The PDK used here is ASAP7 with modified .lib files: the timing, capacitance and power values were changed, while the .lef, .gds and wire RC files are unchanged. All results below are for the modified .lib, and differ from what the original PDK gives.

[config.mk]
export PLATFORM = asap7
export DESIGN_NAME = btb_set_assoc
export DESIGN_NICKNAME = d
export VERILOG_FILES = /design/src/rtl/btb_set_assoc.sv
export SDC_FILE = /design/constraint.sdc
export NUM_CORES = 1
export LEC_CHECK = 0
export ABC_AREA = 1
export CAP_MARGIN = 20
export CORE_UTILIZATION = 55
export CORNER = WC
export DETAILED_ROUTE_END_ITERATION = 8
export DONT_BUFFER_PORTS = 1
export PLACE_DENSITY = 0.73
export SETUP_SLACK_MARGIN = 15.0
export SLEW_MARGIN = 20
export SYNTH_ARGS = -nofsm -noshare
export SYNTH_HDL_FRONTEND = slang
export SYNTH_SLANG_ARGS = --single-unit
export WC_NLDM_LIB_FILES = /design/modified/asap7sc7p5t_AO_RVT_SS_nldm_211120.lib /design/modified/asap7sc7p5t_INVBUF_RVT_SS_nldm_220122.lib /design/modified/asap7sc7p5t_OA_RVT_SS_nldm_211120.lib /design/modified/asap7sc7p5t_SIMPLE_RVT_SS_nldm_211120.lib /design/modified/asap7sc7p5t_SEQ_RVT_SS_nldm_220123.lib
[constraint.sdc]
# times in ps, capacitances in fF
create_clock -name clk -period 3620 [get_ports clk]
set_input_delay 724 -clock clk [delete_from_list [all_inputs] [get_ports clk]]
set_output_delay 724 -clock clk [all_outputs]
set_load 1 [all_outputs]
[src/rtl/btb_set_assoc.sv]
// Set-associative branch target buffer with per-entry saturating direction counters.
// Lookup is combinational on pre-edge state; training, allocation, flush and reset act on the rising edge.
module btb_set_assoc #(
    parameter int unsigned PC_W  = 8,
    parameter int unsigned SETS  = 8,
    parameter int unsigned WAYS  = 2,
    parameter int unsigned CTR_W = 2
) (
    input  logic            clk,
    input  logic            rst,
    input  logic [PC_W-1:0] fetch_pc,
    output logic            btb_hit,
    output logic            btb_taken,
    output logic [PC_W-1:0] btb_target,
    input  logic            update_valid,
    input  logic [PC_W-1:0] update_pc,
    input  logic            update_taken,
    input  logic [PC_W-1:0] update_target,
    input  logic            flush
);

    localparam int unsigned SET_W = $clog2(SETS);
    localparam int unsigned TAG_W = PC_W - SET_W;
    localparam int unsigned WAY_W = (WAYS > 1) ? $clog2(WAYS) : 1;

    localparam logic [CTR_W-1:0] CTR_MAX  = {CTR_W{1'b1}};
    localparam logic [CTR_W-1:0] CTR_WEAK = CTR_W'(1) << (CTR_W - 1);
    localparam logic [WAY_W-1:0] WAY_LAST = WAY_W'(WAYS - 1);

    logic             valid_q  [SETS][WAYS];
    logic [TAG_W-1:0] tag_q    [SETS][WAYS];
    logic [PC_W-1:0]  target_q [SETS][WAYS];
    logic [CTR_W-1:0] ctr_q    [SETS][WAYS];
    logic [WAY_W-1:0] ptr_q    [SETS];

    logic [SET_W-1:0] fetch_set;
    logic [TAG_W-1:0] fetch_tag;
    logic [SET_W-1:0] upd_set;
    logic [TAG_W-1:0] upd_tag;

    assign fetch_set = fetch_pc[SET_W-1:0];
    assign fetch_tag = fetch_pc[PC_W-1:SET_W];
    assign upd_set   = update_pc[SET_W-1:0];
    assign upd_tag   = update_pc[PC_W-1:SET_W];

    // Ways are scanned high to low so the lowest matching way is the one that sticks.
    always_comb begin
        btb_hit    = 1'b0;
        btb_taken  = 1'b0;
        btb_target = '0;
        for (int w = int'(WAYS) - 1; w >= 0; w--) begin
            if (valid_q[fetch_set][w] && (tag_q[fetch_set][w] == fetch_tag)) begin
                btb_hit    = 1'b1;
                btb_taken  = ctr_q[fetch_set][w][CTR_W-1];
                btb_target = target_q[fetch_set][w];
            end
        end
    end

    logic             upd_hit;
    logic [WAY_W-1:0] upd_way;
    logic             inv_found;
    logic [WAY_W-1:0] inv_way;
    logic [WAY_W-1:0] victim_way;
    logic [WAY_W-1:0] ptr_cur;
    logic [WAY_W-1:0] ptr_next;

    always_comb begin
        upd_hit   = 1'b0;
        upd_way   = '0;
        inv_found = 1'b0;
        inv_way   = '0;
        for (int w = int'(WAYS) - 1; w >= 0; w--) begin
            if (valid_q[upd_set][w] && (tag_q[upd_set][w] == upd_tag)) begin
                upd_hit = 1'b1;
                upd_way = WAY_W'(w);
            end
            if (!valid_q[upd_set][w]) begin
                inv_found = 1'b1;
                inv_way   = WAY_W'(w);
            end
        end
    end

    assign ptr_cur    = ptr_q[upd_set];
    assign ptr_next   = (ptr_cur == WAY_LAST) ? '0 : ptr_cur + WAY_W'(1);
    assign victim_way = inv_found ? inv_way : ptr_cur;

    logic [CTR_W-1:0] ctr_sel;
    logic [CTR_W-1:0] ctr_inc;
    logic [CTR_W-1:0] ctr_dec;

    assign ctr_sel = ctr_q[upd_set][upd_way];
    assign ctr_inc = (ctr_sel == CTR_MAX) ? ctr_sel : ctr_sel + CTR_W'(1);
    assign ctr_dec = (ctr_sel == '0) ? ctr_sel : ctr_sel - CTR_W'(1);

    logic do_train;
    logic do_alloc;

    assign do_train = update_valid && upd_hit;
    assign do_alloc = update_valid && !upd_hit && update_taken;

    always_ff @(posedge clk) begin
        if (rst) begin
            for (int s = 0; s < int'(SETS); s++) begin
                ptr_q[s] <= '0;
                for (int w = 0; w < int'(WAYS); w++) begin
                    valid_q[s][w]  <= 1'b0;
                    tag_q[s][w]    <= '0;
                    target_q[s][w] <= '0;
                    ctr_q[s][w]    <= '0;
                end
            end
        end else if (flush) begin
            // A same-cycle update is intentionally dropped here.
            for (int s = 0; s < int'(SETS); s++) begin
                ptr_q[s] <= '0;
                for (int w = 0; w < int'(WAYS); w++) begin
                    valid_q[s][w] <= 1'b0;
                end
            end
        end else begin
            if (do_train) begin
                ctr_q[upd_set][upd_way] <= update_taken ? ctr_inc : ctr_dec;
                if (update_taken) begin
                    target_q[upd_set][upd_way] <= update_target;
                end
            end
            if (do_alloc) begin
                valid_q[upd_set][victim_way]  <= 1'b1;
                tag_q[upd_set][victim_way]    <= upd_tag;
                target_q[upd_set][victim_way] <= update_target;
                ctr_q[upd_set][victim_way]    <= CTR_WEAK;
                // The pointer only moves when it names the entry being evicted.
                if (!inv_found) begin
                    ptr_q[upd_set] <= ptr_next;
                end
            end
        end
    end

endmodule

[asap7_excerpts/config.mk]
# Some lines of asap7/config.mk
# The design's config.mk overrides what is set with ?=.
export DONT_USE_CELLS          = *x1p*_ASAP7* *xp*_ASAP7*
export DONT_USE_CELLS          += SDF* ICG*
export MIN_ROUTING_LAYER       ?= M2
export MIN_CLK_ROUTING_LAYER   ?= M4
export MAX_ROUTING_LAYER       ?= M7
[asap7_excerpts/tech.lef]
# Some lines of asap7/lef/asap7_tech_1x_201209.lef
LAYER M1
  TYPE ROUTING ;
  DIRECTION VERTICAL ;
  PITCH 0.036 ;
  WIDTH 0.018 ;
END M1
LAYER M2
  TYPE ROUTING ;
  DIRECTION HORIZONTAL ;
  WIDTH 0.018 ;
  PITCH 0.045 0.036 ;
END M2
LAYER M3
  TYPE ROUTING ;
  DIRECTION VERTICAL ;
  PITCH 0.036 ;
  WIDTH 0.018 ;
END M3
LAYER M4
  TYPE ROUTING ;
  DIRECTION HORIZONTAL ;
  PITCH 0.048 ;
  WIDTH 0.024 ;
END M4
LAYER M5
  TYPE ROUTING ;
  DIRECTION VERTICAL ;
  PITCH 0.048 ;
  WIDTH 0.024 ;
END M5
LAYER M6
  TYPE ROUTING ;
  DIRECTION HORIZONTAL ;
  PITCH 0.064 ;
  WIDTH 0.032 ;
END M6
LAYER M7
  TYPE ROUTING ;
  DIRECTION VERTICAL ;
  PITCH 0.064 ;
  WIDTH 0.032 ;
  TYPE ROUTING ;
  DIRECTION VERTICAL ;
END M7
# Some lines of asap7/lef/asap7sc7p5t_28_R_1x_220121a.lef
SITE asap7sc7p5t
  CLASS CORE ;
  SIZE 0.054 BY 0.270 ;
END asap7sc7p5t
[asap7_excerpts/setRC.tcl]
# Some lines of asap7/setRC.tcl
# Resistance in kohm and capacitance in fF, per um of wire. Final timing uses extracted values instead.
set_layer_rc -layer M2 -resistance 4.62311E-02 -capacitance 1.84542E-01
set_layer_rc -layer M3 -resistance 3.63251E-02 -capacitance 1.53955E-01
set_layer_rc -layer M4 -resistance 2.03083E-02 -capacitance 1.89434E-01
set_layer_rc -layer M5 -resistance 1.93005E-02 -capacitance 1.71593E-01
set_layer_rc -layer M6 -resistance 1.18619E-02 -capacitance 1.76146E-01
set_layer_rc -layer M7 -resistance 1.25311E-02 -capacitance 1.47030E-01
set_wire_rc -signal -resistance 3.23151E-02 -capacitance 1.73323E-01
set_wire_rc -clock -resistance 5.13971E-02 -capacitance 1.44549E-01
[asap7_excerpts/modified/cells.lib]
/* Modified .lib (not the original ASAP7 values) */
/* An excerpt, not the whole library; the values are the modified ones that the flow read. Cells:
   for some kinds of gate, the type with the most total area after synthesis (run 1). Some cells of
   the worst setup path after layout (run 1) are included. Some of that path's arcs have their delay
   table, with only the index points near the path's slews and loads. Of an arc's conditions, only
   those that set its delay on the path are kept. The other tables are samples, cut to their first
   index points. All files have the units and conditions of the first. Everything else is left out.
   */
/* /design/modified/asap7sc7p5t_AO_RVT_SS_nldm_211120.lib (modified) */
library (asap7sc7p5t_AO_RVT_SS_nldm_211120) {
  delay_model : table_lookup;
  capacitive_load_unit (1,ff);
  leakage_power_unit : "1pW";
  time_unit : "1ps";
  voltage_unit : "1V";
  nom_voltage : 0.63;
  lu_table_template (delay_template_7x7_x1) {
    variable_1 : input_net_transition;
    variable_2 : total_output_net_capacitance;
  }
  power_lut_template (power_template_7x7_x1) {
    variable_1 : input_transition_time;
    variable_2 : total_output_net_capacitance;
  }
  cell (AO21x1_ASAP7_75t_R) {
    area : 0.08748;
    leakage_power () {
      value : 1084.99;
    }
    pin (Y) {
      direction : output;
      function : "(A1 * A2) + (B)";
      timing () {
        related_pin : "A2";
        timing_sense : positive_unate;
        timing_type : combinational;
        cell_fall (delay_template_7x7_x1) {
          index_1 ("20, 40");
          index_2 ("0.72, 1.44");
          values ( \
            "41.5308, 47.3409", \
            "48.8343, 54.5675" \
          );
        }
      }
      internal_power () {
        related_pin : "B";
        when : "(!A1 * !A2)";
        rise_power (power_template_7x7_x1) {
          index_1 ("5, 10");
          index_2 ("0.72, 1.44");
          values ( \
            "0.0957782, 0.0989202", \
            "0.0930038, 0.0962674" \
          );
        }
      }
    }
    pin (A1) {
      direction : input;
      capacitance : 0.463055;
      rise_capacitance : 0.463055;
      fall_capacitance : 0.456354;
    }
    pin (A2) {
      direction : input;
      capacitance : 0.475427;
      rise_capacitance : 0.475213;
      fall_capacitance : 0.475427;
    }
    pin (B) {
      direction : input;
      capacitance : 0.476227;
      rise_capacitance : 0.472807;
      fall_capacitance : 0.476227;
    }
  }
}
/* /design/modified/asap7sc7p5t_INVBUF_RVT_SS_nldm_220122.lib (modified) */
library (asap7sc7p5t_INVBUF_RVT_SS_nldm_211120) {
  lu_table_template (delay_template_7x7_x1) {
    variable_1 : input_net_transition;
    variable_2 : total_output_net_capacitance;
  }
  cell (BUFx2_ASAP7_75t_R) {
    area : 0.0729;
    leakage_power () {
      value : 924.091;
    }
    pin (Y) {
      direction : output;
      function : "A";
    }
    pin (A) {
      direction : input;
      capacitance : 0.37481;
      rise_capacitance : 0.37481;
      fall_capacitance : 0.374718;
    }
  }
  cell (BUFx6f_ASAP7_75t_R) {
    area : 0.1458;
    pin (Y) {
      direction : output;
      function : "A";
      timing () {
        related_pin : "A";
        timing_sense : positive_unate;
        timing_type : combinational;
        cell_fall (delay_template_7x7_x1) {
          index_1 ("20, 40, 80, 160, 320");
          index_2 ("11.52, 23.04, 46.08");
          values ( \
            "69.6221, 88.0133, 123.062", \
            "82.2704, 100.596, 135.636", \
            "102.001, 120.749, 155.81", \
            "128.062, 147.564, 183.012", \
            "161.682, 182.256, 218.171" \
          );
        }
      }
    }
    pin (A) {
      direction : input;
      capacitance : 0.828238;
      rise_capacitance : 0.828238;
      fall_capacitance : 0.827335;
    }
  }
  cell (INVx1_ASAP7_75t_R) {
    area : 0.04374;
    leakage_power () {
      value : 608.156;
    }
    pin (Y) {
      direction : output;
      function : "!A";
    }
    pin (A) {
      direction : input;
      capacitance : 0.515102;
      rise_capacitance : 0.515102;
      fall_capacitance : 0.51452;
    }
  }
  cell (INVx4_ASAP7_75t_R) {
    area : 0.08748;
    pin (Y) {
      direction : output;
      function : "!A";
      timing () {
        related_pin : "A";
        timing_sense : negative_unate;
        timing_type : combinational;
        cell_fall (delay_template_7x7_x1) {
          index_1 ("80, 160, 320");
          index_2 ("23.04, 46.08");
          values ( \
            "90.2235, 131.94", \
            "124.726, 177.002", \
            "171.584, 245.221" \
          );
        }
      }
    }
    pin (A) {
      direction : input;
      capacitance : 1.93214;
      rise_capacitance : 1.93214;
      fall_capacitance : 1.93044;
    }
  }
}
/* /design/modified/asap7sc7p5t_OA_RVT_SS_nldm_211120.lib (modified) */
library (asap7sc7p5t_OA_RVT_SS_nldm_211120) {
  lu_table_template (delay_template_7x7_x1) {
    variable_1 : input_net_transition;
    variable_2 : total_output_net_capacitance;
  }
  cell (OAI21x1_ASAP7_75t_R) {
    area : 0.11664;
    leakage_power () {
      value : 782.776;
    }
    pin (Y) {
      direction : output;
      function : "(!A1 * !A2) + (!B)";
      timing () {
        related_pin : "A1";
        timing_sense : negative_unate;
        timing_type : combinational;
        cell_rise (delay_template_7x7_x1) {
          index_1 ("5, 10, 20");
          index_2 ("0.72, 1.44, 2.88");
          values ( \
            "22.3659, 29.2867, 42.9157", \
            "24.4539, 31.3418, 45.0688", \
            "28.9316, 35.8369, 49.589" \
          );
        }
      }
    }
    pin (A1) {
      direction : input;
      capacitance : 1.00768;
      rise_capacitance : 1.00768;
      fall_capacitance : 0.99811;
    }
    pin (A2) {
      direction : input;
      capacitance : 0.85688;
      rise_capacitance : 0.85688;
      fall_capacitance : 0.855049;
    }
    pin (B) {
      direction : input;
      capacitance : 1.14421;
      rise_capacitance : 1.14331;
      fall_capacitance : 1.14421;
    }
  }
}
/* /design/modified/asap7sc7p5t_SIMPLE_RVT_SS_nldm_211120.lib (modified) */
library (asap7sc7p5t_SIMPLE_RVT_SS_nldm_211120) {
  lu_table_template (delay_template_7x7_x1) {
    variable_1 : input_net_transition;
    variable_2 : total_output_net_capacitance;
  }
  power_lut_template (power_template_7x7_x1) {
    variable_1 : input_transition_time;
    variable_2 : total_output_net_capacitance;
  }
  cell (AND2x2_ASAP7_75t_R) {
    area : 0.08748;
    leakage_power () {
      value : 1242.15;
    }
    pin (Y) {
      direction : output;
      function : "(A * B)";
      timing () {
        related_pin : "A";
        timing_sense : positive_unate;
        timing_type : combinational;
        cell_fall (delay_template_7x7_x1) {
          index_1 ("10, 20");
          index_2 ("1.44, 2.88");
          values ( \
            "52.9996, 61.0109", \
            "58.9869, 67.0171" \
          );
        }
      }
    }
    pin (A) {
      direction : input;
      capacitance : 0.393796;
      rise_capacitance : 0.393796;
      fall_capacitance : 0.384696;
    }
    pin (B) {
      direction : input;
      capacitance : 0.431541;
      rise_capacitance : 0.431101;
      fall_capacitance : 0.431541;
    }
  }
  cell (NAND2x1_ASAP7_75t_R) {
    area : 0.08748;
    leakage_power () {
      value : 407.96;
    }
    pin (Y) {
      direction : output;
      function : "(!A) + (!B)";
    }
    pin (A) {
      direction : input;
      capacitance : 0.924899;
      rise_capacitance : 0.924899;
      fall_capacitance : 0.89242;
    }
    pin (B) {
      direction : input;
      capacitance : 0.924444;
      rise_capacitance : 0.924352;
      fall_capacitance : 0.924444;
    }
  }
  cell (NAND3x1_ASAP7_75t_R) {
    area : 0.16038;
    pin (Y) {
      direction : output;
      function : "(!A) + (!B) + (!C)";
      timing () {
        related_pin : "A";
        timing_sense : negative_unate;
        timing_type : combinational;
        cell_rise (delay_template_7x7_x1) {
          index_1 ("20, 40");
          index_2 ("0.72, 1.44");
          values ( \
            "29.0174, 36.4212", \
            "38.2054, 47.0625" \
          );
        }
      }
    }
    pin (A) {
      direction : input;
      capacitance : 1.2053;
      rise_capacitance : 1.2042;
      fall_capacitance : 1.2053;
    }
    pin (B) {
      direction : input;
      capacitance : 1.17111;
      rise_capacitance : 1.17111;
      fall_capacitance : 1.12726;
    }
    pin (C) {
      direction : input;
      capacitance : 1.11928;
      rise_capacitance : 1.11928;
      fall_capacitance : 1.06684;
    }
  }
  cell (NOR2x1_ASAP7_75t_R) {
    area : 0.08748;
    leakage_power () {
      value : 649.214;
    }
    pin (Y) {
      direction : output;
      function : "(!A * !B)";
      timing () {
        related_pin : "B";
        timing_sense : negative_unate;
        timing_type : combinational;
        cell_fall (delay_template_7x7_x1) {
          index_1 ("20, 40");
          index_2 ("0.72, 1.44, 2.88");
          values ( \
            "18.7058, 23.33, 31.954", \
            "24.9232, 31.2201, 41.0549" \
          );
        }
      }
      internal_power () {
        related_pin : "B";
        rise_power (power_template_7x7_x1) {
          index_1 ("5, 10");
          index_2 ("0.72, 1.44");
          values ( \
            "0.259641, 0.26342", \
            "0.25268, 0.257213" \
          );
        }
      }
    }
    pin (A) {
      direction : input;
      capacitance : 0.977813;
      rise_capacitance : 0.949616;
      fall_capacitance : 0.977813;
    }
    pin (B) {
      direction : input;
      capacitance : 0.99388;
      rise_capacitance : 0.99388;
      fall_capacitance : 0.992088;
    }
  }
  cell (OR2x2_ASAP7_75t_R) {
    area : 0.08748;
    pin (Y) {
      direction : output;
      function : "(A) + (B)";
      timing () {
        related_pin : "B";
        timing_sense : positive_unate;
        timing_type : combinational;
        cell_fall (delay_template_7x7_x1) {
          index_1 ("40, 80, 160");
          index_2 ("1.44, 2.88");
          values ( \
            "78.8133, 87.9009", \
            "96.1299, 105.624", \
            "119.017, 129.047" \
          );
        }
      }
    }
    pin (A) {
      direction : input;
      capacitance : 0.392618;
      rise_capacitance : 0.385654;
      fall_capacitance : 0.392618;
    }
    pin (B) {
      direction : input;
      capacitance : 0.404061;
      rise_capacitance : 0.404061;
      fall_capacitance : 0.403226;
    }
  }
  cell (OR3x1_ASAP7_75t_R) {
    area : 0.08748;
    leakage_power () {
      value : 853.235;
    }
    pin (Y) {
      direction : output;
      function : "(A) + (B) + (C)";
    }
    pin (A) {
      direction : input;
      capacitance : 0.455819;
      rise_capacitance : 0.455819;
      fall_capacitance : 0.455204;
    }
    pin (B) {
      direction : input;
      capacitance : 0.424049;
      rise_capacitance : 0.418576;
      fall_capacitance : 0.424049;
    }
    pin (C) {
      direction : input;
      capacitance : 0.424482;
      rise_capacitance : 0.417067;
      fall_capacitance : 0.424482;
    }
  }
  cell (XOR2x2_ASAP7_75t_R) {
    area : 0.16038;
    leakage_power () {
      value : 1514.1;
    }
    pin (Y) {
      direction : output;
      function : "(A * !B) + (!A * B)";
      timing () {
        related_pin : "A";
        timing_sense : negative_unate;
        timing_type : combinational;
        when : "B";
        cell_rise (delay_template_7x7_x1) {
          index_1 ("20, 40, 80");
          index_2 ("1.44, 2.88");
          values ( \
            "81.919, 91.27", \
            "91.4931, 100.832", \
            "105.442, 114.774" \
          );
        }
      }
    }
    pin (A) {
      direction : input;
      capacitance : 0.728639;
      rise_capacitance : 0.673816;
      fall_capacitance : 0.728639;
    }
    pin (B) {
      direction : input;
      capacitance : 0.774994;
      rise_capacitance : 0.774994;
      fall_capacitance : 0.768111;
    }
  }
}
/* /design/modified/asap7sc7p5t_SEQ_RVT_SS_nldm_220123.lib (modified) */
library (asap7sc7p5t_SEQ_RVT_SS_nldm_220123) {
  lu_table_template (delay_template_7x7) {
    variable_1 : input_net_transition;
    variable_2 : total_output_net_capacitance;
  }
  power_lut_template (passive_power_template_7x1) {
    variable_1 : input_transition_time;
  }
  cell (DFFHQNx1_ASAP7_75t_R) {
    area : 0.2916;
    leakage_power () {
      value : 2361.18;
    }
    pin (QN) {
      direction : output;
      function : "IQN";
      timing () {
        related_pin : "CLK";
        timing_sense : non_unate;
        timing_type : rising_edge;
        cell_rise (delay_template_7x7) {
          index_1 ("5, 10");
          index_2 ("0.72, 1.44");
          values ( \
            "109.541, 121.69", \
            "112.414, 124.555" \
          );
        }
      }
    }
    pin (CLK) {
      direction : input;
      capacitance : 0.312647;
      rise_capacitance : 0.312597;
      fall_capacitance : 0.312647;
      internal_power () {
        when : "(!D * !QN)";
        fall_power (passive_power_template_7x1) {
          index_1 ("5, 10");
          values ( \
            "0.550588, 0.548023" \
          );
        }
      }
    }
    pin (D) {
      direction : input;
      capacitance : 0.367308;
      rise_capacitance : 0.367308;
      fall_capacitance : 0.36306;
    }
    ff (IQN,IQNN) {
      clocked_on : "CLK";
      next_state : "!D";
    }
  }
}
(results with the modified .lib)
Cells and area after synthesis (run 1), for the excerpt's cell types
{"cell_type": "DFFHQNx1", "n": 264, "total_area_um2": 76.982}
{"cell_type": "AO21x1", "n": 353, "total_area_um2": 30.880}
{"cell_type": "NOR2x1", "n": 237, "total_area_um2": 20.733}
{"cell_type": "OAI21x1", "n": 169, "total_area_um2": 19.712}
{"cell_type": "NAND2x1", "n": 144, "total_area_um2": 12.597}
{"cell_type": "BUFx2", "n": 84, "total_area_um2": 6.124}
{"cell_type": "INVx1", "n": 119, "total_area_um2": 5.205}
{"cell_type": "AND2x2", "n": 44, "total_area_um2": 3.849}
{"cell_type": "BUFx6f", "n": 11, "total_area_um2": 1.604}
{"cell_type": "XOR2x2", "n": 7, "total_area_um2": 1.123}
{"cell_type": "NAND3x1", "n": 5, "total_area_um2": 0.802}
{"cell_type": "OR3x1", "n": 4, "total_area_um2": 0.350}
{"cell_type": "OR2x2", "n": 2, "total_area_um2": 0.175}
{"cell_type": "INVx4", "n": 1, "total_area_um2": 0.087}
{"cell_type": "types not in the excerpt (20)", "n": 330, "total_area_um2": 44.411}
{"cell_type": "total", "n": 1774, "total_area_um2": 224.634}

Worst setup path after layout (run 1), arc by arc
Extracted parasitics: loads include the wires, and delays are computed at the effective capacitance, not at the whole load.
{"block": "layout_launch", "kind": "input to output", "input_arrival_ps": 724.0}
{"cell_type": "INVx4", "pins": "A to Y", "edges": "rise to fall", "wire_delay_in_ps": 66.7, "in_slew_ps": 211.4, "load_cap_fF": 26.85, "arc_delay_ps": 146.2, "out_arrival_ps": 936.9}
{"cell_type": "BUFx6f", "pins": "A to Y", "edges": "fall to fall", "wire_delay_in_ps": 4.6, "in_slew_ps": 180.4, "load_cap_fF": 42.63, "arc_delay_ps": 169.2, "out_arrival_ps": 1110.7}
{"cell_type": "AO21x1", "pins": "B to Y", "edges": "fall to fall", "wire_delay_in_ps": 16.3, "in_slew_ps": 178.3, "load_cap_fF": 0.58, "arc_delay_ps": 72.0, "out_arrival_ps": 1199.0}
{"cell_type": "AO21x1", "pins": "B to Y", "edges": "fall to fall", "wire_delay_in_ps": 0.1, "in_slew_ps": 22.7, "load_cap_fF": 0.59, "arc_delay_ps": 44.0, "out_arrival_ps": 1243.1}
{"cell_type": "AO21x1", "pins": "A2 to Y", "edges": "fall to fall", "wire_delay_in_ps": 0.0, "in_slew_ps": 22.2, "load_cap_fF": 0.55, "arc_delay_ps": 41.0, "out_arrival_ps": 1284.2}
{"cell_type": "AND2x2", "pins": "A to Y", "edges": "fall to fall", "wire_delay_in_ps": 0.0, "in_slew_ps": 19.4, "load_cap_fF": 1.34, "arc_delay_ps": 58.0, "out_arrival_ps": 1342.2}
{"cell_type": "XOR2x2", "pins": "A to Y", "edges": "fall to rise", "wire_delay_in_ps": 0.2, "in_slew_ps": 25.1, "load_cap_fF": 1.02, "arc_delay_ps": 81.6, "out_arrival_ps": 1424.0}
{"cell_type": "NOR2x1", "pins": "B to Y", "edges": "rise to fall", "wire_delay_in_ps": 0.0, "in_slew_ps": 30.0, "load_cap_fF": 1.30, "arc_delay_ps": 26.1, "out_arrival_ps": 1450.2}
{"cell_type": "NAND3x1", "pins": "A to Y", "edges": "fall to rise", "wire_delay_in_ps": 0.1, "in_slew_ps": 30.7, "load_cap_fF": 1.42, "arc_delay_ps": 41.8, "out_arrival_ps": 1492.1}
{"cell_type": "NOR3x1", "pins": "A to Y", "edges": "rise to fall", "wire_delay_in_ps": 0.1, "in_slew_ps": 60.3, "load_cap_fF": 0.90, "arc_delay_ps": 34.3, "out_arrival_ps": 1526.5}
{"cell_type": "BUFx6f", "pins": "A to Y", "edges": "fall to fall", "wire_delay_in_ps": 0.1, "in_slew_ps": 33.3, "load_cap_fF": 20.51, "arc_delay_ps": 86.4, "out_arrival_ps": 1612.9}
{"cell_type": "OR2x2", "pins": "B to Y", "edges": "fall to fall", "wire_delay_in_ps": 8.5, "in_slew_ps": 89.8, "load_cap_fF": 1.15, "arc_delay_ps": 97.0, "out_arrival_ps": 1718.5}
{"block": "layout_capture", "arrival_ps": 1718.6, "required_ps": 2896.0, "setup_slack_ps": 1177.4}

(results with the modified .lib)
==> summary.txt, run 1 <==
Non-Filler Instances - 1909
Num CTS Buffers - 39
Crit Path Max Fanout - 101
Congestion Overflow GR - 0
final-stage net count - 1761
leak pwr - 1670 nW
Seq/Total Area, Yosys - 34.3%
first-pass GRT wire length - 7.90 mm
Worst EP required - 2896 ps
CTS max path bufs - 3
worst r2r src - tag_q[5][5]$_SDFFCE_PN0P_
worst skew pair latency - 294 ps
DR iter-0 viols - 356
largest net degree at the start of global routing - 102
CP Data Arrival Time - 1719 ps
Clock transition at path regs - 40 ps
power consumption - 0.191 mW
cell chosen for the clock root - BUFx4
status - finished, final reports clean
TNS Setup - 0 ps
TritonCTS clock tree - built
Filler cells - 2042
worst flop-to-flop path endpoint - target_q[3][10]$_SDFFCE_PN0P_
Synthesized Nets - 1803
HP Class - reg -> reg
# resized after CTS - 0
setup bufs post-CTS - 0
FF-to-FF setup slack - 2399 ps
M2 wire length - 1.85 mm
Inst Count DP - 1826
Vias - 15700
CP Launch Type - input pin
Yosys warning total - 1
Mean Syn Cell Area - 0.127 um2
CP Capture Type - output pin
Global Route M3 Usage - 27.5%
period utilization - 67.5%
worst setup margin - 1177 ps
Cell Area, Synth - 225 um2
PwrDens - 824 nW/um2
post-route ant nets - 0
final hold vios - 0
dpl hpwl - 3.50 mm
Syn-to-layout area delta - 3.23%
Hold Buf Count CTS - 0
vias per cell - 8.24
DR WL M3 - 2.69 mm
Core Region - 402 um2
worst setup path endpoint - btb_hit
I/O pins - 39
Final Max Slew Viols - 0
Final Util - 57.6%
Most used DFF post-synth - DFFHQNx1
Placer Congestion - 0.587
# H-tree levels - 2
DP Worst Slack - 1294 ps
fraction of layout cells with a size suffix above 1 - 11.6%
DRC errors left - 0
M4 Routed Length - 572 um
Mapped Cells - 1774
number of cells on the worst reg-to-reg path - 13
DIE HEIGHT - 22.2 um
Rel. slew slack - 21.7%
Register Area - 77.0 um2
final count of negative-setup-slack endpoints - 0
busiest grt layer - M2
Yosys reg bits - 264
M4 Usage GRT - 3.24%
site row count - 74
routed len/inst - 2.75 um
ys async rst share - 0%
Initial Util - 55.8%
die extent in x - 22.2 um
Setup crit start - fetch_pc[0]
PortBufs - 0
M2 Usage GRT - 29.0%
post-layout min period - 2443 ps
gr usage total - 12.9%
area of the multi-input gates - 130 um2
Slew @ Worst Pin - 251 ps
Yosys cell types - 34
fmax - 409 MHz
vias in the first global route - 14100
die area - 493 um2
Routed WL - 5.25 mm
maxcap violations - 0
clk_skew - 25.8 ps
RSZ-0062 raised after global routing - false
ANT cells - 0
DR pass1 iterations - 4
Peak supply drop - 393 uV
critical path class - in -> out
Sink Count - 264
-- worst min path at each step --
stage / from / end / slack [ps] / cells after the start
after global routing: target_q[2][3]$_SDFFCE_PN0P_ / target_q[2][3]$_SDFFCE_PN0P_ / 127 / 1
after global placement: target_q[1][6]$_SDFFCE_PN0P_ / target_q[1][6]$_SDFFCE_PN0P_ / 121 / 1
final: target_q[2][2]$_SDFFCE_PN0P_ / target_q[2][2]$_SDFFCE_PN0P_ / 124 / 1
after detailed placement: target_q[2][3]$_SDFFCE_PN0P_ / target_q[2][3]$_SDFFCE_PN0P_ / 123 / 1
after floorplan: target_q[1][6]$_SDFFCE_PN0P_ / target_q[1][6]$_SDFFCE_PN0P_ / 119 / 1
after CTS: target_q[2][3]$_SDFFCE_PN0P_ / target_q[2][3]$_SDFFCE_PN0P_ / 124 / 1
-- state kept, by name, summed over array words and instances (netlist names) --
register and count:
target_q 128, valid_q 16, ptr_q 8, tag_q 80, ctr_q 32
-- metrics by stage --
stage	hold WS, ps	instance area (um2)
floorplan	119	225
global placement	121	220
detailed placement	123	221
CTS	124	231
global route	127	232
finish	124	232
-- layer usage --
metal  share of wire (%)  vias up
M6                     0        0
M4                    11      115
M5                   2.8        0
M1                     -     5960
M2                    35     8677
M3                    51      985
M7                     0        -
-- final cells by class --
cell class,instances,share of cell area [%]
repair buffers,41,2.09
clock buffers,58,3.87
multi-input cells,1249,55.9
inverters,137,2.80
flip-flops and latches,264,33.2
clock inverters,12,0.333
well taps,148,1.86
-- power breakdown --
part	switching, mW	internal (mW)
Combinational	0.00861	0.00725
Sequential	0.000218	0.0827
Clock	0.0209	0.0698
Total	0.0297	0.160
-- cell usage after synthesis, drive strengths merged (5+ instances only) --
| library cell | instances | area, um2 |
|---|---|---|
| AO21 | 353 | 30.9 |
| DFFHQN | 264 | 77.0 |
| NOR2 | 243 | 21.6 |
| OAI21 | 169 | 19.7 |
| NAND2 | 149 | 13.3 |
| INV | 137 | 6.34 |
| BUF | 124 | 11.8 |
| OAI22 | 104 | 15.2 |
| AOI21 | 93 | 10.8 |
| AND2 | 44 | 3.85 |
| NOR3 | 27 | 4.33 |
| AOI211 | 22 | 3.85 |
| XOR2 | 7 | 1.12 |
| AO32 | 6 | 0.700 |
| AOI22 | 6 | 0.875 |
| NAND3 | 5 | 0.802 |
| OA21 | 5 | 0.510 |
-- critical path, cell delays in order --
cell and delay (ps):
INVx4 146, BUFx6f 169, AO21x1 72, AO21x1 44
AO21x1 41, AND2x2 58, XOR2x2 82, NOR2x1 26
NAND3x1 42, NOR3x1 34, BUFx6f 86, OR2x2 97
-- cell usage in the layout (no fill, tap or decap), drive strengths merged --
master,n
AND2,44
AND3,1
AO21,353
AO22,4
AO221,2
AO32,6
AOI21,93
AOI211,22
AOI22,6
AOI221,1
BUF,99
DFFHQN,264
INV,149
NAND2,149
NAND3,5
NOR2,243
NOR3,27
OA21,5
OAI21,169
OAI22,104
OR2,2
OR3,4
XNOR2,2
XOR2,7
-- cell families (layout without fill, tap and decap cells) --
logic type | Yosys count | count (layout) | synth area share [%]
AO/OA/AOI/OAI | 765 | 765 | 37.2
XOR/XNOR | 9 | 9 | 0.643
buffers and inverters | 261 | 248 | 8.07
flip-flops | 264 | 264 | 34.3
AND/OR/NAND/NOR | 475 | 475 | 19.8
Note: power is estimated with default switching activity, not from simulation.
==> run 2, diff against run 1 <==
PLACE_DENSITY = 0.76   (was 0.73)
clock period = 2130 ps   (was 3620 ps; I/O delays follow)
(results with the modified .lib)
==> summary.txt, run 2 (synthesis gave the netlist of run 1 again) <==
DR iter-0 viols - 338 (was 356)
post-route ant nets - 0 (unchanged)
maxcap violations - 0 (unchanged)
I/O pins - 39 (unchanged)
ANT cells - 0 (unchanged)
clock share of power - 50.4% (was 47.5%)
Final Util - 57.5% (was 57.6%)
TNS Setup - 0 ps (unchanged)
vias in the first global route - 14400 (was 14100)
PwrDens - 1470 nW/um2 (was 824 nW/um2)
DR WL M3 - 2.52 mm (was 2.69 mm)
Hold Buf Count CTS - 0 (unchanged)
Final Cell Area - 232 um2 (about the same)
Setup crit start - fetch_pc[1] (was fetch_pc[0])
final count of negative-setup-slack endpoints - 0 (unchanged)
clk_skew - 23.9 ps (was 25.8 ps)
period utilization - 80.1%
power consumption - 0.341 mW (was 0.191 mW)
largest registers - target_q (128), tag_q (80), ctr_q (32) (unchanged)
first-pass GRT wire length - 7.73 mm (was 7.90 mm)
Logic pwr share - 8.2% (was 8.9%)
cell chosen for the clock root - BUFx4 (unchanged)
die extent in x - 22.2 um (unchanged)
NetSw - 0.0502 mW (was 0.0297 mW)
DIE HEIGHT - 22.2 um (unchanged)
Top reg by flops - target_q (unchanged)
Peak supply drop - 696 uV (was 393 uV)
Clock transition at path regs - 39 ps (was 40 ps)
TritonCTS clock tree - built (unchanged)
Syn-to-layout area delta - 3.07% (was 3.23%)
Worst EP required - 1704 ps (was 2896 ps)
Cell Area, Placed - 220 um2 (was 221 um2)
CP Data Arrival Time - 1280 ps (was 1719 ps)
leading cell types in the layout, fill and taps excluded - 353 x AO21x1, 264 x DFFHQNx1, 237 x NOR2x1 (unchanged)
largest net degree at the start of global routing - 102 (unchanged)
Rel. slew slack - 22.5% (was 21.7%)
M2 wire length - 1.84 mm (was 1.85 mm)
gr usage total - 12.4% (was 12.9%)
Crit Path Max Fanout - 79 (was 101)
vias per cell - 8.28 (was 8.24)
CTS max path bufs - 3 (unchanged)
dpl hpwl - 3.45 mm (was 3.50 mm)
Routed WL - 5.03 mm (was 5.25 mm)
Sink Count - 264 (unchanged)
worst skew pair latency - 291 ps (was 294 ps)
DR pass1 iterations - 4 (unchanged)
worst flop-to-flop path endpoint - target_q[5][13]$_SDFFCE_PN0P_ (was target_q[3][10]$_SDFFCE_PN0P_)
fmax - 586 MHz
post-layout min period - 1706 ps
max reg flops - 128 (unchanged)
PortBufs - 0 (unchanged)
Switching Share - 14.7% (was 15.6%)
CP Capture Type - output pin (unchanged)
Initial Util - 55.8% (unchanged)
RSZ-0062 raised after global routing - false (unchanged)
die area - 493 um2 (unchanged)
site row count - 74 (unchanged)
CP Launch Type - input pin (unchanged)
hold path cells - 1 (unchanged)
FF-to-FF setup slack - 947 ps (was 2399 ps)
fraction of layout cells with a size suffix above 1 - 10.8% (was 11.6%)
worst r2r src - tag_q[5][5]$_SDFFCE_PN0P_ (unchanged)
setup bufs post-CTS - 0 (unchanged)
M4 Routed Length - 519 um (was 572 um)
final-stage net count - 1745 (was 1761)
number of cells on the worst reg-to-reg path - 13 (unchanged)
Vias - 15700 (about the same)
routed len/inst - 2.66 um (was 2.75 um)
Int Pwr - 0.289 mW (was 0.160 mW)
Fin Hold WS - 122 ps (was 124 ps)
commonest non-fill, non-tap cell in the layout - AO21x1 (unchanged)
# H-tree levels - 2 (unchanged)
leak pwr - 1660 nW (was 1670 nW)
Placer Congestion - 0.590 (was 0.587)
final hold vios - 0 (unchanged)
critical path class - in -> out (unchanged)
HP Class - reg -> reg (unchanged)
DRC errors left - 0 (unchanged)
sequential group share of total power - 41.5% (was 43.7%)
Hold Path Origin - target_q[2][1]$_SDFFCE_PN0P_ (was target_q[2][2]$_SDFFCE_PN0P_)
status - finished, final reports clean (unchanged)
# resized after CTS - 0 (unchanged)
Num CTS Buffers - 38 (was 39)
Congestion Overflow GR - 0 (unchanged)
Slew @ Worst Pin - 248 ps (was 251 ps)
Final Max Slew Viols - 0 (unchanged)
Core Region - 402 um2 (unchanged)
Hold EP - target_q[2][1]$_SDFFCE_PN0P_ (was target_q[2][2]$_SDFFCE_PN0P_)
==> run 2: cell types whose count changed in the layout (fill, tap and decap cells not counted), moves of 2 or more <==
cell     before  now
BUFx24        0    2
INVx3         3    1
BUFx4f        7    2
BUFx6f       18   21
BUFx3        16    3
BUFx12f       0    2
==> run 2: power groups by stage <==
stage	logic, mW	registers (mW)	clock network, mW
6_report	0.0279	0.141	0.172
5_1_grt	0.0287	0.141	0.177
4_1_cts	0.0273	0.141	0.172
3_5_place_dp	0.0272	0.148	0
3_3_place_gp	0.0270	0.148	0
2_1_floorplan	0.0320	0.148	0
==> run 2: worst max path at each step <==
stage                     cells past startpoint            end
final                                        12        btb_hit
after global routing                         10        btb_hit
after detailed placement                     12        btb_hit
after CTS                                    12        btb_hit
after floorplan                              13  btb_target[6]
after global placement                       12        btb_hit
==> run 2: metrics by stage <==
stage,worst slack (ps),cells
floorplan,460,1774
global placement,481,1817
detailed placement,471,1817
CTS,469,1886
global route,418,1893
finish,424,1893
==> run 2: cell type report <==
| type | instances | area (um2) |
|---|---|---|
| sequential | 264 | 77.0 |
| clock inverter | 8 | 0.467 |
| fill | 2032 | 171 |
| multi-input combinational | 1249 | 130 |
| clock buffer | 61 | 10.2 |
| inverter | 137 | 6.49 |
| timing repair buffer | 26 | 3.56 |
| tap | 148 | 4.32 |
==> run 2: layer usage <==
| layer | vias up | share of wire, % | track usage, % |
|---|---|---|---|
| M7 | - | 0 | 0 |
| M5 | 0 | 3.0 | 2.70 |
| M6 | 0 | 0 | 0 |
| M4 | 110 | 10 | 2.90 |
| M1 | 5928 | - | - |
| M2 | 8653 | 36 | 28.6 |
| M3 | 984 | 50 | 26.0 |
==> run 2: critical path, cell delays in order <==
cell and delay [ps]:
INVx4 92, BUFx6f 138, AO21x1 67, AO21x1 44
AO21x1 41, AND2x2 54, XOR2x2 80, NOR2x1 29
NAND3x1 45, NOR3x1 36, BUFx6f 89, OR2x2 96
==> run 3, diff against run 2 <==
PLACE_DENSITY = 0.73   (was 0.76)
clock period = 1680 ps   (was 2130 ps; I/O delays follow)
(results with the modified .lib)
==> summary.txt, run 3 (synthesis gave the netlist of run 1 again) <==
status - finished, final reports clean (unchanged)
die area - 493 um2 (unchanged)
Slew @ Worst Pin - 256 ps (was 248 ps)
HP Class - in -> reg (was reg -> reg)
worst skew pair latency - 290 ps (was 291 ps)
Routed WL - 5.20 mm (was 5.03 mm)
Hold Buf Count CTS - 0 (unchanged)
PwrDens - 1820 nW/um2 (was 1470 nW/um2)
largest net degree at the start of global routing - 102 (unchanged)
routed len/inst - 2.73 um (was 2.66 um)
Rel. slew slack - 20.0% (was 22.5%)
leading cell types in the layout, fill and taps excluded - 353 x AO21x1, 264 x DFFHQNx1, 237 x NOR2x1 (unchanged)
DIE HEIGHT - 22.2 um (unchanged)
site row count - 74 (unchanged)
fmax - 660 MHz
cell chosen for the clock root - BUFx4 (unchanged)
Congestion Overflow GR - 0 (unchanged)
CP Capture Type - output pin (unchanged)
CP Launch Type - input pin (unchanged)
Num CTS Buffers - 38 (unchanged)
Sink Count - 264 (unchanged)
setup bufs post-CTS - 0 (unchanged)
final-stage net count - 1759 (was 1745)
RSZ-0062 raised after global routing - false (unchanged)
dpl hpwl - 3.44 mm (was 3.45 mm)
final hold vios - 0 (unchanged)
# H-tree levels - 2 (unchanged)
PortBufs - 0 (unchanged)
commonest non-fill, non-tap cell in the layout - AO21x1 (unchanged)
DR iter-0 viols - 288 (was 338)
power consumption - 0.424 mW (was 0.341 mW)
largest registers - target_q (128), tag_q (80), ctr_q (32) (unchanged)
first-pass GRT wire length - 7.88 mm (was 7.73 mm)
gr usage total - 12.8% (was 12.4%)
Worst EP required - 1344 ps (was 1704 ps)
vias per cell - 8.28 (about the same)
TritonCTS clock tree - built (unchanged)
fraction of layout cells with a size suffix above 1 - 11.3% (was 10.8%)
leak pwr - 1670 nW (was 1660 nW)
ANT cells - 0 (unchanged)
Clock transition at path regs - 37 ps (was 39 ps)
post-layout min period - 1515 ps
DRC errors left - 0 (unchanged)
vias in the first global route - 14100 (was 14400)
Vias - 15700 (about the same)
CTS max path bufs - 3 (unchanged)
Peak supply drop - 929 uV (was 696 uV)
max reg flops - 128 (unchanged)
DR pass1 iterations - 4 (unchanged)
Placer Congestion - 0.578 (was 0.590)
Core Region - 402 um2 (unchanged)
TNS Setup - 0 ps (unchanged)
Top reg by flops - target_q (unchanged)
CP Data Arrival Time - 1179 ps (was 1280 ps)
critical path class - in -> out (unchanged)
Syn-to-layout area delta - 3.49% (was 3.07%)
clk_skew - 19.4 ps (was 23.9 ps)
final count of negative-setup-slack endpoints - 0 (unchanged)
maxcap violations - 0 (unchanged)
Final Max Slew Viols - 0 (unchanged)
die extent in x - 22.2 um (unchanged)
Crit Path Max Fanout - 79 (unchanged)
period utilization - 90.2%
I/O pins - 39 (unchanged)
Initial Util - 55.8% (unchanged)
# resized after CTS - 0 (unchanged)
post-route ant nets - 0 (unchanged)
-- run 3: critical path: stages --
cell     delay [ps]
INVx4           149
AO21x1           81
AO21x1           44
AO21x1           47
AND2x2           64
XOR2x2           83
NOR2x1           26
NAND3x1          42
NOR3x1           38
BUFx6f           90
OR2x2            97
-- run 3: cell type report --
| class | count | area, um2 |
|---|---|---|
| Clock buffer | 63 | 9.96 |
| Clock inverter | 1 | 0.0583 |
| Fill cell | 2034 | 170 |
| Inverter | 137 | 6.49 |
| Multi-Input combinational cell | 1249 | 130 |
| Sequential cell | 264 | 77.0 |
| Tap cell | 148 | 4.32 |
| Timing Repair Buffer | 40 | 5.13 |
-- run 3: per-layer routing --
layer,wire length (um),vias to the layer above,track usage [%]
M1,-,5951,-
M2,1860,8651,29.9
M3,2600,1025,26.8
M4,623,114,3.06
M5,114,0,2.22
M6,0,0,0
M7,0,-,0
-- run 3: power breakdown --
part / total [mW] / internal, mW / switching (mW)
logic: 0.0361 / 0.0165 / 0.0186
clock network: 0.209 / 0.166 / 0.0423
registers: 0.179 / 0.178 / 0.000460
total: 0.424 / 0.361 / 0.0614
-- run 3: final timing paths --
path	start	end	slack, ps	depth (start not counted)
min reg2reg	target_q[0][2]$_SDFFCE_PN0P_	target_q[0][2]$_SDFFCE_PN0P_	123	1
max reg2reg	tag_q[5][5]$_SDFFCE_PN0P_	target_q[7][13]$_SDFFCE_PN0P_	505	13
min	update_pc[6]	tag_q[7][8]$_SDFFCE_PN0P_	43	1
max	fetch_pc[1]	btb_hit	165	11
-- run 3: stage by stage --
stage / instances / util, % / setup slack (ps) / hold slack [ps] / instance area [um2]
final: 1902 / 57.8 / 165 / 43.2 / 232
after global routing: 1902 / 57.8 / 175 / 13.7 / 232
after CTS: 1887 / 57.3 / 227 / 33.0 / 231
after detailed placement: 1823 / 54.8 / 210 / 123 / 221
after global placement: 1817 / 54.7 / 228 / 121 / 220
after floorplan: 1774 / - / 190 / 119 / 225
